**config.mk**
```make
export PLATFORM = asap7
export DESIGN_NAME = comfort_ramp_ctrl
export DESIGN_NICKNAME = d
export VERILOG_FILES = /design/src/rtl/comfort_ramp_ctrl.sv
export SDC_FILE = /design/constraint.sdc
export NUM_CORES = 1
export LEC_CHECK = 0
export BUFFER_PORTS_ARGS = -buffer_cell BUFx2_ASAP7_75t_R
export CAP_MARGIN = 40
export CORE_MARGIN = 1
export CORE_UTILIZATION = 25
export CORNER = TC
export CTS_CLUSTER_SIZE = 10
export DETAILED_ROUTE_END_ITERATION = 8
export MAX_ROUTING_LAYER = M5
export PLACE_DENSITY = 0.44
export SLEW_MARGIN = 20
export SYNTH_ARGS = -nofsm -noshare
export SYNTH_HDL_FRONTEND = slang
export SYNTH_SLANG_ARGS = --single-unit
```
**constraint.sdc**
```tcl
# times in ps, capacitances in fF
create_clock -name clk -period 780 [get_ports clk]
set_input_delay 39 -clock clk [delete_from_list [all_inputs] [get_ports clk]]
set_output_delay 39 -clock clk [all_outputs]
set_load 2 [all_outputs]
```
**src/rtl/comfort_ramp_ctrl.sv**
```systemverilog
// comfort_ramp_ctrl: password-gated comfort setpoint controller.
// Each of CH channels (ch0 temperature, ch1 light, ...) ramps its registered
// setpoint one LSB per STEP_DIV clocks toward a per-channel ideal value, but
// only while the authentication FSM is UNLOCKED.
// Optional feature macro COMFORT_LOCKOUT_EN: when defined, MAX_TRIES
// consecutive wrong passwords put the FSM into LOCKOUT for LOCK_CYCLES clocks.
// When undefined, wrong passwords simply leave the FSM in LOCKED and
// locked_out is tied low.
module comfort_ramp_ctrl #(
    parameter int CH          = 2,
    parameter int W           = 8,
    parameter int STEP_DIV    = 10,
    parameter int MAX_TRIES   = 3,
    parameter int LOCK_CYCLES = 100
) (
    input  logic            clk,
    input  logic            rst_n,
    input  logic [7:0]      pass_in,
    input  logic [7:0]      pass_ref,
    input  logic            pass_valid,
    input  logic            lock,
    input  logic            load,
    input  logic [CH*W-1:0] ideal,
    input  logic [CH*W-1:0] sens,
    output logic [CH*W-1:0] set_out,
    output logic [CH-1:0]   busy,
    output logic            unlocked,
    output logic            locked_out
);

    typedef enum logic [1:0] {
        ST_LOCKED   = 2'd0,
        ST_UNLOCKED = 2'd1,
        ST_LOCKOUT  = 2'd2
    } state_t;

    localparam int PW = (STEP_DIV > 1) ? $clog2(STEP_DIV) : 1;
    localparam logic [PW-1:0] PRESC_LAST = PW'(STEP_DIV - 1);
    localparam logic [PW-1:0] PRESC_ONE  = PW'(1);
    localparam logic [W-1:0]  STEP_ONE   = W'(1);

    state_t            state_r;
    state_t            state_s;
    logic [PW-1:0]     presc_r;
    logic [PW-1:0]     presc_s;
    logic [CH*W-1:0]   set_r;
    logic [CH*W-1:0]   set_s;
    logic              unlocked_r;
    logic              pass_ok_s;
    logic              tick_s;
    logic              load_ok_s;
    logic [CH-1:0]     busy_s;

`ifdef COMFORT_LOCKOUT_EN
    localparam int FW  = $clog2(MAX_TRIES + 1);
    localparam int LCW = $clog2(LOCK_CYCLES + 1);
    localparam logic [FW-1:0]  FAIL_LAST = FW'(MAX_TRIES - 1);
    localparam logic [FW-1:0]  FAIL_ONE  = FW'(1);
    localparam logic [LCW-1:0] LOCK_LAST = LCW'(LOCK_CYCLES - 1);
    localparam logic [LCW-1:0] LOCK_ONE  = LCW'(1);

    logic [FW-1:0]  fail_cnt_r;
    logic [FW-1:0]  fail_cnt_s;
    logic [LCW-1:0] lock_cnt_r;
    logic [LCW-1:0] lock_cnt_s;
    logic           locked_out_r;
`endif

    assign pass_ok_s = (pass_in == pass_ref);
    // A step tick happens only while UNLOCKED, on the last prescaler count.
    assign tick_s    = (state_r == ST_UNLOCKED) && (presc_r == PRESC_LAST);
    assign load_ok_s = (state_r == ST_UNLOCKED) && load;

    // Authentication next-state and fail/lockout counter updates.
    always_comb begin
        state_s = state_r;
`ifdef COMFORT_LOCKOUT_EN
        fail_cnt_s = fail_cnt_r;
        lock_cnt_s = '0;
`endif
        case (state_r)
            ST_LOCKED: begin
`ifdef COMFORT_LOCKOUT_EN
                if (pass_valid && pass_ok_s) begin
                    state_s    = ST_UNLOCKED;
                    fail_cnt_s = '0;
                end else if (pass_valid) begin
                    if (fail_cnt_r == FAIL_LAST) begin
                        state_s    = ST_LOCKOUT;
                        fail_cnt_s = '0;
                    end else begin
                        fail_cnt_s = fail_cnt_r + FAIL_ONE;
                    end
                end else begin
                    state_s = ST_LOCKED;
                end
`else
                if (pass_valid && pass_ok_s) begin
                    state_s = ST_UNLOCKED;
                end else begin
                    state_s = ST_LOCKED;
                end
`endif
            end
            ST_UNLOCKED: begin
                // lock wins over any password strobe in the same cycle
                if (lock) begin
                    state_s = ST_LOCKED;
                end else if (pass_valid && !pass_ok_s) begin
                    state_s = ST_LOCKED;
                end else begin
                    state_s = ST_UNLOCKED;
                end
            end
`ifdef COMFORT_LOCKOUT_EN
            ST_LOCKOUT: begin
                // stays exactly LOCK_CYCLES cycles; pass_valid is ignored here
                if (lock_cnt_r == LOCK_LAST) begin
                    state_s    = ST_LOCKED;
                    lock_cnt_s = '0;
                end else begin
                    lock_cnt_s = lock_cnt_r + LOCK_ONE;
                end
            end
`endif
            default: begin
                state_s = ST_LOCKED;
            end
        endcase
    end

    // Step prescaler: free-runs only while UNLOCKED, parked at zero otherwise.
    always_comb begin
        presc_s = '0;
        if (state_r == ST_UNLOCKED) begin
            if (presc_r == PRESC_LAST) begin
                presc_s = '0;
            end else begin
                presc_s = presc_r + PRESC_ONE;
            end
        end else begin
            presc_s = '0;
        end
    end

    // Setpoint next value: load beats tick; ramp saturates at ideal, never wraps.
    always_comb begin
        set_s = set_r;
        for (int k = 0; k < CH; k++) begin
            if (load_ok_s) begin
                set_s[k*W +: W] = sens[k*W +: W];
            end else if (tick_s) begin
                if (set_r[k*W +: W] < ideal[k*W +: W]) begin
                    set_s[k*W +: W] = set_r[k*W +: W] + STEP_ONE;
                end else if (set_r[k*W +: W] > ideal[k*W +: W]) begin
                    set_s[k*W +: W] = set_r[k*W +: W] - STEP_ONE;
                end else begin
                    set_s[k*W +: W] = set_r[k*W +: W];
                end
            end else begin
                set_s[k*W +: W] = set_r[k*W +: W];
            end
        end
    end

    // Core state registers: FSM, prescaler, setpoints, unlocked flag.
    always_ff @(posedge clk or negedge rst_n) begin
        if (!rst_n) begin
            state_r    <= ST_LOCKED;
            presc_r    <= '0;
            set_r      <= '0;
            unlocked_r <= 1'b0;
        end else begin
            state_r    <= state_s;
            presc_r    <= presc_s;
            set_r      <= set_s;
            unlocked_r <= (state_s == ST_UNLOCKED);
        end
    end

`ifdef COMFORT_LOCKOUT_EN
    // Lockout bookkeeping registers: fail counter, lockout timer, status flag.
    always_ff @(posedge clk or negedge rst_n) begin
        if (!rst_n) begin
            fail_cnt_r   <= '0;
            lock_cnt_r   <= '0;
            locked_out_r <= 1'b0;
        end else begin
            fail_cnt_r   <= fail_cnt_s;
            lock_cnt_r   <= lock_cnt_s;
            locked_out_r <= (state_s == ST_LOCKOUT);
        end
    end

    assign locked_out = locked_out_r;
`else
    assign locked_out = 1'b0;
`endif

    // Busy per channel: ramp still pending while access is granted.
    always_comb begin
        busy_s = '0;
        for (int k = 0; k < CH; k++) begin
            busy_s[k] = unlocked_r && (set_r[k*W +: W] != ideal[k*W +: W]);
        end
    end

    assign set_out  = set_r;
    assign busy     = busy_s;
    assign unlocked = unlocked_r;

endmodule
```
=== After elaboration in Yosys (flattened, before gate mapping) ===
Index checks and enable logic that the tools add are counted.
Widths: inputs -> output; s select.

* Flip-flop bits (word level): 23
* Bits of input ports: 53
* Output and inout port bits: 20
* Word-level logic and storage cells: 47

* $add $sub $neg: 5
* Order comparisons: 4
* Equal/unequal tests: 6
* Mux-type cells: 14
* Reductions and logical operators: 13

{| class="wikitable"
|+ Operators with widths
! operator !! count
|-
| $mux 8 || 8
|-
| $add 8x1->8 const B || 2
|-
| $gt 8x8->1 || 2
|-
| $lt 8x8->1 || 2
|-
| $ne 8x8->1 || 2
|-
| $sub 8x1->8 const B || 2
|-
| $eq 8x8->1 || 1
|-
| $mux 4 || 2
|-
| $logic_and 1x1->1 || 6
|-
| $reduce_bool 3->1 || 2
|-
| $add 4x1->4 const B || 1
|-
| $eq 2x1->1 const B || 2
|-
| $eq 4x4->1 const B || 1
|-
| $pmux 2 s2 || 1
|-
| $reduce_and 2->1 || 2
|-
| $mux 1 || 3
|-
| $logic_not 2->1 || 1
|-
| $reduce_bool 2->1 || 1
|-
| $logic_not 1->1 || 1
|}

=== Logic depth before layout (Yosys ltp) ===
Gate-level depths: netlist of the first run.

* Depth in word-level cells: 7
* Mapped depth: 12
* Mapped depth without buffers: 11

=== Worst setup path after synthesis of the first run ===
Ideal clock, no wire load.

* Kind: register -> register
* Start point: register set_r[4], in the netlist set_out[4]
* End point: register set_r[6], in the netlist set_out[6]
* Setup time: 8.7 ps
* Arrival: 394.9 ps
* Slack: 376.4 ps
* Stages on the path, launching flop included: 12
* Path buffers: 0
* Clock period less this slack: 403.6 ps
* Path through: DFFASRHQNx1 XOR2x1 AND5x2 OAI21x1 NAND2x2 INVx5 FAx1 INVx1 OR4x1 AO21x1 OA211x2 OR3x1

* Word-level cells in the longest chain between the ends: 5
* Elaborated cells between the ends (all ways): 10
* Classes of those cells: 2 x add/sub; 2 x order compare; 4 x mux; 2 x reduce/logical

{| class="wikitable"
|+ RTL lines
! what !! line !! source
|-
| start, declared || 46 || <nowiki>logic [CH*W-1:0] set_r;</nowiki>
|-
| start signal, assigned || 176 || <nowiki>set_r <= set_s;</nowiki>
|-
| $sub 8x1->8 || 156 || <nowiki>set_s[k*W +: W] = set_r[k*W +: W] - STEP_ONE;</nowiki>
|-
| $mux 8 || 155 || <nowiki>end else if (set_r[k*W +: W] > ideal[k*W +: W]) begin</nowiki>
|-
| $mux 8 || 153 || <nowiki>if (set_r[k*W +: W] < ideal[k*W +: W]) begin</nowiki>
|-
| $mux 8 || 152 || <nowiki>end else if (tick_s) begin</nowiki>
|-
| $mux 8 || 150 || <nowiki>if (load_ok_s) begin</nowiki>
|}

Parallel ways exist; a longest one is shown, timed or not. The select of a mux whose other input is x is not followed.
A chain may end at the register's enable or synchronous reset.

=== Final worst setup path of the first run ===
* Start point: register set_r[5], in the netlist set_out[5]
* End point: register set_r[6], in the netlist set_out[6]

Same word-level chain as after synthesis.

==> flow_summary.ini, run 1 <==
[final_layout]
diodes = 0
multi_input_area_um2 = 22.4
stdcell_count = 424
utilization = 0.313
layout_commonest_cell = BUFx2
final_layout_size_suffix_gt1_frac = 0.426
fill_cells = 662
final_cell_mix = BUFx2 (72), INVx1 (27), AO21x1 (21), DFFASRHQNx1 (21), TIEHIx1 (21)
regArea_um2 = 7.96
nNetsFinal = 396
fin_area_um2 = 40.9
area_growth_pct = 22.2

[clock_network]
htree_levels = 1
cts_setup_buffers = 0
cts_tree = done
clock_latency_ps = 53
clockBufferDepth = 2
cts_buffers = 3
clock-root-buffer = BUFx4
cts_sinks = 21
path_clk_slew_ps = 24

[timing]
worst_pin_slew_ps = 171
setup_viol_count_final = 0
period_share = 0.573
period_minus_slack_ps = 447
worst_slack_ps = 333
rsz0062_at_grt = false
setup_tns_ps = 0
drv_slew = 0
hold_viol_final = 0
skew_ps = 2.55
fmax_ghz = 2.24
slew_headroom = 0.465

[die]
core_region_area_um2 = 130
die_area_um2 = 184
fp.dieH_um = 13.6
pin_count = 73
die_x_um = 13.6
rows = 42
initial_core_util = 0.256

[worst_setup_path]
cp-start-kind = flip-flop
worstSetupPathType = flip-flop to flip-flop
crit_fanout = 9
cp.required_ps = 831
end_kind = flip-flop
critPathArrivalTime_ps = 497
rr_worst_depth = 11

[drt]
dr.pass1.iters = 5
drt_iter0_markers = 93
post_drt_wl_per_cell_um = 1.96
via_count = 2778
m2Wirelength_um = 357
route.m4.wl_um = 58
maxUsedRoutingLayer = M5
drc = 0
viasPerCell = 6.55
drt_wl_total_um = 831
antenna_left = 0
wl_m3_um = 379

[yosys]
synth.area.top_cells = DFFASRHQNx1 (24%), XNOR2x2 (5.8%), AO21x1 (5.5%)
yosys.area.top_type = DFFASRHQNx1
async_flop_share = 1.00
yosys_warnings = 1
syn_area_um2 = 33.4
syn_area_per_cell_um2 = 0.128
synthCells = 262
ys_ff_latch = 21
yosysSeqAreaShare = 0.238
synth.distinct_cells = 43
synth_top_area_frac = 0.238
synth_top_flop_cell = DFFASRHQNx1

[pwr]
p_leak_nw = 28.6
vdd_drop_max_mv = 0.854
power.density_nw_per_um2 = 4980

[place]
placed_cell_area_um2 = 40.3
dp_slack_ps = 336
place.gp.congestion = 0.560
hpwl_um = 662
dpl.cell_count = 419
io_buffers = 71

[grt]
grt_pass1_wl_um = 1300
grt_start_max_net_pins = 22
grt_pass1_vias = 2587
track_usage = 0.0724
grt_overflow = 0

[worst_hold_path]
min_path_type = primary input to flip-flop
min_path_cells = 3

[job]
max_cap_viol_count = 0

[outcome]
outcome = finished clean
==> final cells by class <==
class / instances / area share
Sequential cell: 21 / 0.195
Clock buffer: 4 / 0.0125
Tap cell: 84 / 0.0599
Inverter: 29 / 0.0328
Tie cell: 22 / 0.0235
Timing Repair Buffer: 72 / 0.128
Multi-Input combinational cell: 192 / 0.548
==> layer usage <==
metal,vias to the layer above,global-route usage
M7,-,-
M6,0,-
M5,0,0.0124
M4,39,0.0191
M3,164,0.106
M2,1509,0.134
M1,1066,-
==> worst max-delay path: stages (launching register included) <==
cell,delay (ps)
DFFASRHQNx1,98
XOR2x1,39
AND5x2,44
OAI21x1,25
NAND2x2,33
INVx5,14
FAx1,26
INVx1,28
OR4x1,41
AO21x1,26
OA211x2,40
OR3x1,27
==> state kept, by name (all words and copies together) (netlist names) <==
register,cells
presc_r,4
unlocked,1
set_out,16
==> stage by stage <==
step | hold slack, ps | power, mW
CTS | 3.37 | 0.205
finish | 4.35 | 0.204
global placement | 57.1 | 0.182
detailed placement | 57.7 | 0.182
global route | 4.21 | 0.213
floorplan | 17.8 | 0.163
==> cell usage after synthesis (3+ instances only) <==
library cell  number
OR4x1              7
OA22x2             3
AND3x1            13
XNOR2x2           12
NAND2x1            3
AND4x1             4
OAI21x1            8
AO21x1            21
DFFASRHQNx1       21
XOR2x1             6
OAI22x1            7
AO22x1             3
AND2x2            16
AOI21x1            5
OR3x1              7
AND5x1             7
OA21x2            11
OA211x2            5
AO32x1             9
INVx1             27
NOR2x1             9
BUFx2             11
OR5x1              3
BUFx6f             3
XOR2x2             9
AOI22x1            6
OR2x2              6
==> power by group <==
group	internal [mW]	leakage, nW	switching [mW]
clock	0.0123	0.665	0.0102
combinational	0.0621	24.3	0.0558
sequential	0.0393	3.68	0.0239
==> path summary, 6_finish.rpt <==
kind,from,endpoint,slack [ps]
setup / recovery,set_out[5],set_out[6],333
hold / removal,sens[13],set_out[13],4
setup reg to reg,set_out[5],set_out[6],333
hold reg to reg,set_out[13],set_out[13],82
max in group asynchronous,rst_n,set_out[1],742
min in group asynchronous,rst_n,set_out[7],9
==> repair_timing <==
action / CTS / global route
hold buffers: 1 / 0
endpoints found under the hold margin: 21 / 0
resized for setup: 0 / 0
==> cells by family (layout without fill, tap and decap cells) <==
| group | after synthesis | count (layout) | share of synthesized area |
|---|---|---|---|
| simple gates | 79 | 79 | 0.232 |
| fa+ha+maj | 3 | 3 | 0.0161 |
| buf+inv | 47 | 105 | 0.0894 |
| other cells | 2 | 22 | 0.00262 |
| xor+xnor | 27 | 27 | 0.132 |
| compound gates | 83 | 83 | 0.290 |
| flops | 21 | 21 | 0.238 |
(Power assumes the default switching activity.)
==> inputs of run 2 (changes only) <==
- PLACE_DENSITY: 0.44 -> 0.45
- clock period: 780 -> 364 ps (I/O delays scaled with it)
==> run 2 against run 1 <==
  * The run now ends with setup timing unresolved
  * Critical path depth is the same
  * Global-route usage up 0.62 points
  * Design area rose by 11%
  * First-iteration DRC count is 20% lower
  * Critical path type unchanged
==> flow_summary.ini, run 2 (synthesis gave the netlist of run 1 again) <==
[final_layout]
largest_reg_flops = 16
fin_area_um2 = 45.5
layout_commonest_cell = BUFx2
utilization = 0.349
diodes = 0
final_cell_mix = BUFx2 (86), BUFx3 (43), INVx1 (27)
area_growth_pct = 36.2
stdcell_count = 481
nNetsFinal = 453
final_layout_size_suffix_gt1_frac = 0.509

[worst_setup_path]
crit_chain = XNOR2x2 -> OR5x1 -> AO21x1 -> AND2x4 -> FAx1 -> INVx1 -> AND3x1 -> OA21x2 -> OA21x2 -> XNOR2x2 -> OA21x2
regToRegSetupSlack_ps = -22
rr_endpoint = set_out[12]
cp_slowest_cell = DFFASRHQNx1
cp-start-kind = flip-flop
worst_path_most_repeated_cell = OA21x2
worstSetupPathType = flip-flop to flip-flop
critPathArrivalTime_ps = 426
cp_slowest_stage_delay_ps = 73
end_kind = flip-flop
crit_fanout = 4
timing.rr.start = set_out[14]
rr_worst_depth = 11
cp.required_ps = 404
crit_start = set_out[14]
endpoint = set_out[12]

[timing]
worst_slack_ps = -22.1
fmax_ghz = 2.59
setup_viol_count_final = 5
slew_headroom = 0.673
hold_viol_final = 0
rsz0062_at_grt = true
setup_tns_ps = -57.8
skew_ps = 2.91
period_share = 1.06
worst_pin_slew_ps = 105
period_minus_slack_ps = 386
drv_slew = 0

[place]
io_buffers = 71
dpl.cell_count = 456
hpwl_um = 730
place.gp.congestion = 0.614
dp_slack_ps = -25.7
placed_cell_area_um2 = 43.5

[worst_hold_path]
min_path_cells = 4
min_path_type = primary input to flip-flop

[pwr]
vdd_drop_max_mv = 1.93
p_leak_nw = 34.9
power.density_nw_per_um2 = 10900

[clock_network]
clock-root-buffer = BUFx4
clock_latency_ps = 54
htree_levels = 1
cts_buffers = 3
cts_tree = done
cts_sinks = 21
clockBufferDepth = 2
path_clk_slew_ps = 26

[grt]
grt_overflow = 0
track_usage = 0.0786
grt_pass1_wl_um = 1420
grt_start_max_net_pins = 22
grt_pass1_vias = 2891

[drt]
via_count = 2955
m2Wirelength_um = 387
wl_m3_um = 416
antenna_left = 0
route.m4.wl_um = 64
drc = 0
post_drt_wl_per_cell_um = 1.87
drt_iter0_markers = 74
viasPerCell = 6.14
dr.pass1.iters = 3
drt_wl_total_um = 898

[outcome]
outcome = finished, violations left
violations = setup timing

[die]
die_x_um = 13.6
fp.dieH_um = 13.6
die_area_um2 = 184
rows = 42
core_region_area_um2 = 130
initial_core_util = 0.256
pin_count = 73

[job]
max_cap_viol_count = 0
run 2: cell types whose count changed in the layout (fill, tap and decap cells not counted), sizes merged:
cell,delta
INV,+1
BUF,+56
run 2: worst min path at each step:
| stage | start | to | slack (ps) |
|---|---|---|---|
| 2_1_floorplan | rst_n | presc_r[0] | -3 |
| 3_3_place_gp | rst_n | set_out[6] | 38 |
| 3_5_place_dp | rst_n | set_out[6] | 38 |
| 4_1_cts | sens[15] | set_out[15] | 0.04 |
| 5_1_grt | sens[15] | set_out[15] | 0.7 |
| 6_report | sens[15] | set_out[15] | 1 |
run 2: report_power, final:
group	internal (mW)	switching (mW)	total [mW]
Sequential	0.0840	0.0201	0.104
Combinational	0.186	0.165	0.352
Clock	0.0164	0.0245	0.0408
Total	0.286	0.210	0.496
run 2: what timing repair did:
action,in CTS,in global routing
gates resized for setup,0,0
endpoints found under the hold margin,32,0
setup buffers,2,4
pin swaps,12,8
cloned,0,0
endpoints found under the setup margin,5,6
hold buffers,15,0
run 2: worst max-delay path: cells and delay by family, from the launching register on:
family          cells  cell delay [ps]
simple gates        3               88
buf+inv             1               19
flops               1               73
xor+xnor            2               72
fa+ha+maj           1               29
compound gates      4               91
run 2: area by class of cell:
class                   count  area, µm²
well taps                  84       2.45
clock inverters             1     0.0875
clock buffers               3      0.306
repair buffers            129       10.0
flip-flops and latches     21       7.96
multi-input cells         192       22.4
inverters                  29       1.34
tie cells                  22      0.962
fillers                   708       84.9
run 2: metal layers:
| layer | GRT usage | part of all wire | vias up |
|---|---|---|---|
| M1 | - | - | 1179 |
| M2 | 0.143 | 0.43 | 1587 |
| M3 | 0.120 | 0.46 | 152 |
| M4 | 0.0187 | 0.071 | 37 |
| M5 | 0.0117 | 0.033 | 0 |
| M6 | - | 0 | 0 |
| M7 | - | 0 | - |
run 2: per-stage QoR:
| stage | hold slack, ps | total power [mW] |
|---|---|---|
| after detailed placement | 37.7 | 0.443 |
| after global placement | 38.0 | 0.443 |
| after CTS | 0.0370 | 0.492 |
| final | 1.34 | 0.496 |
| after global routing | 0.684 | 0.519 |
| after floorplan | -2.96 | 0.350 |
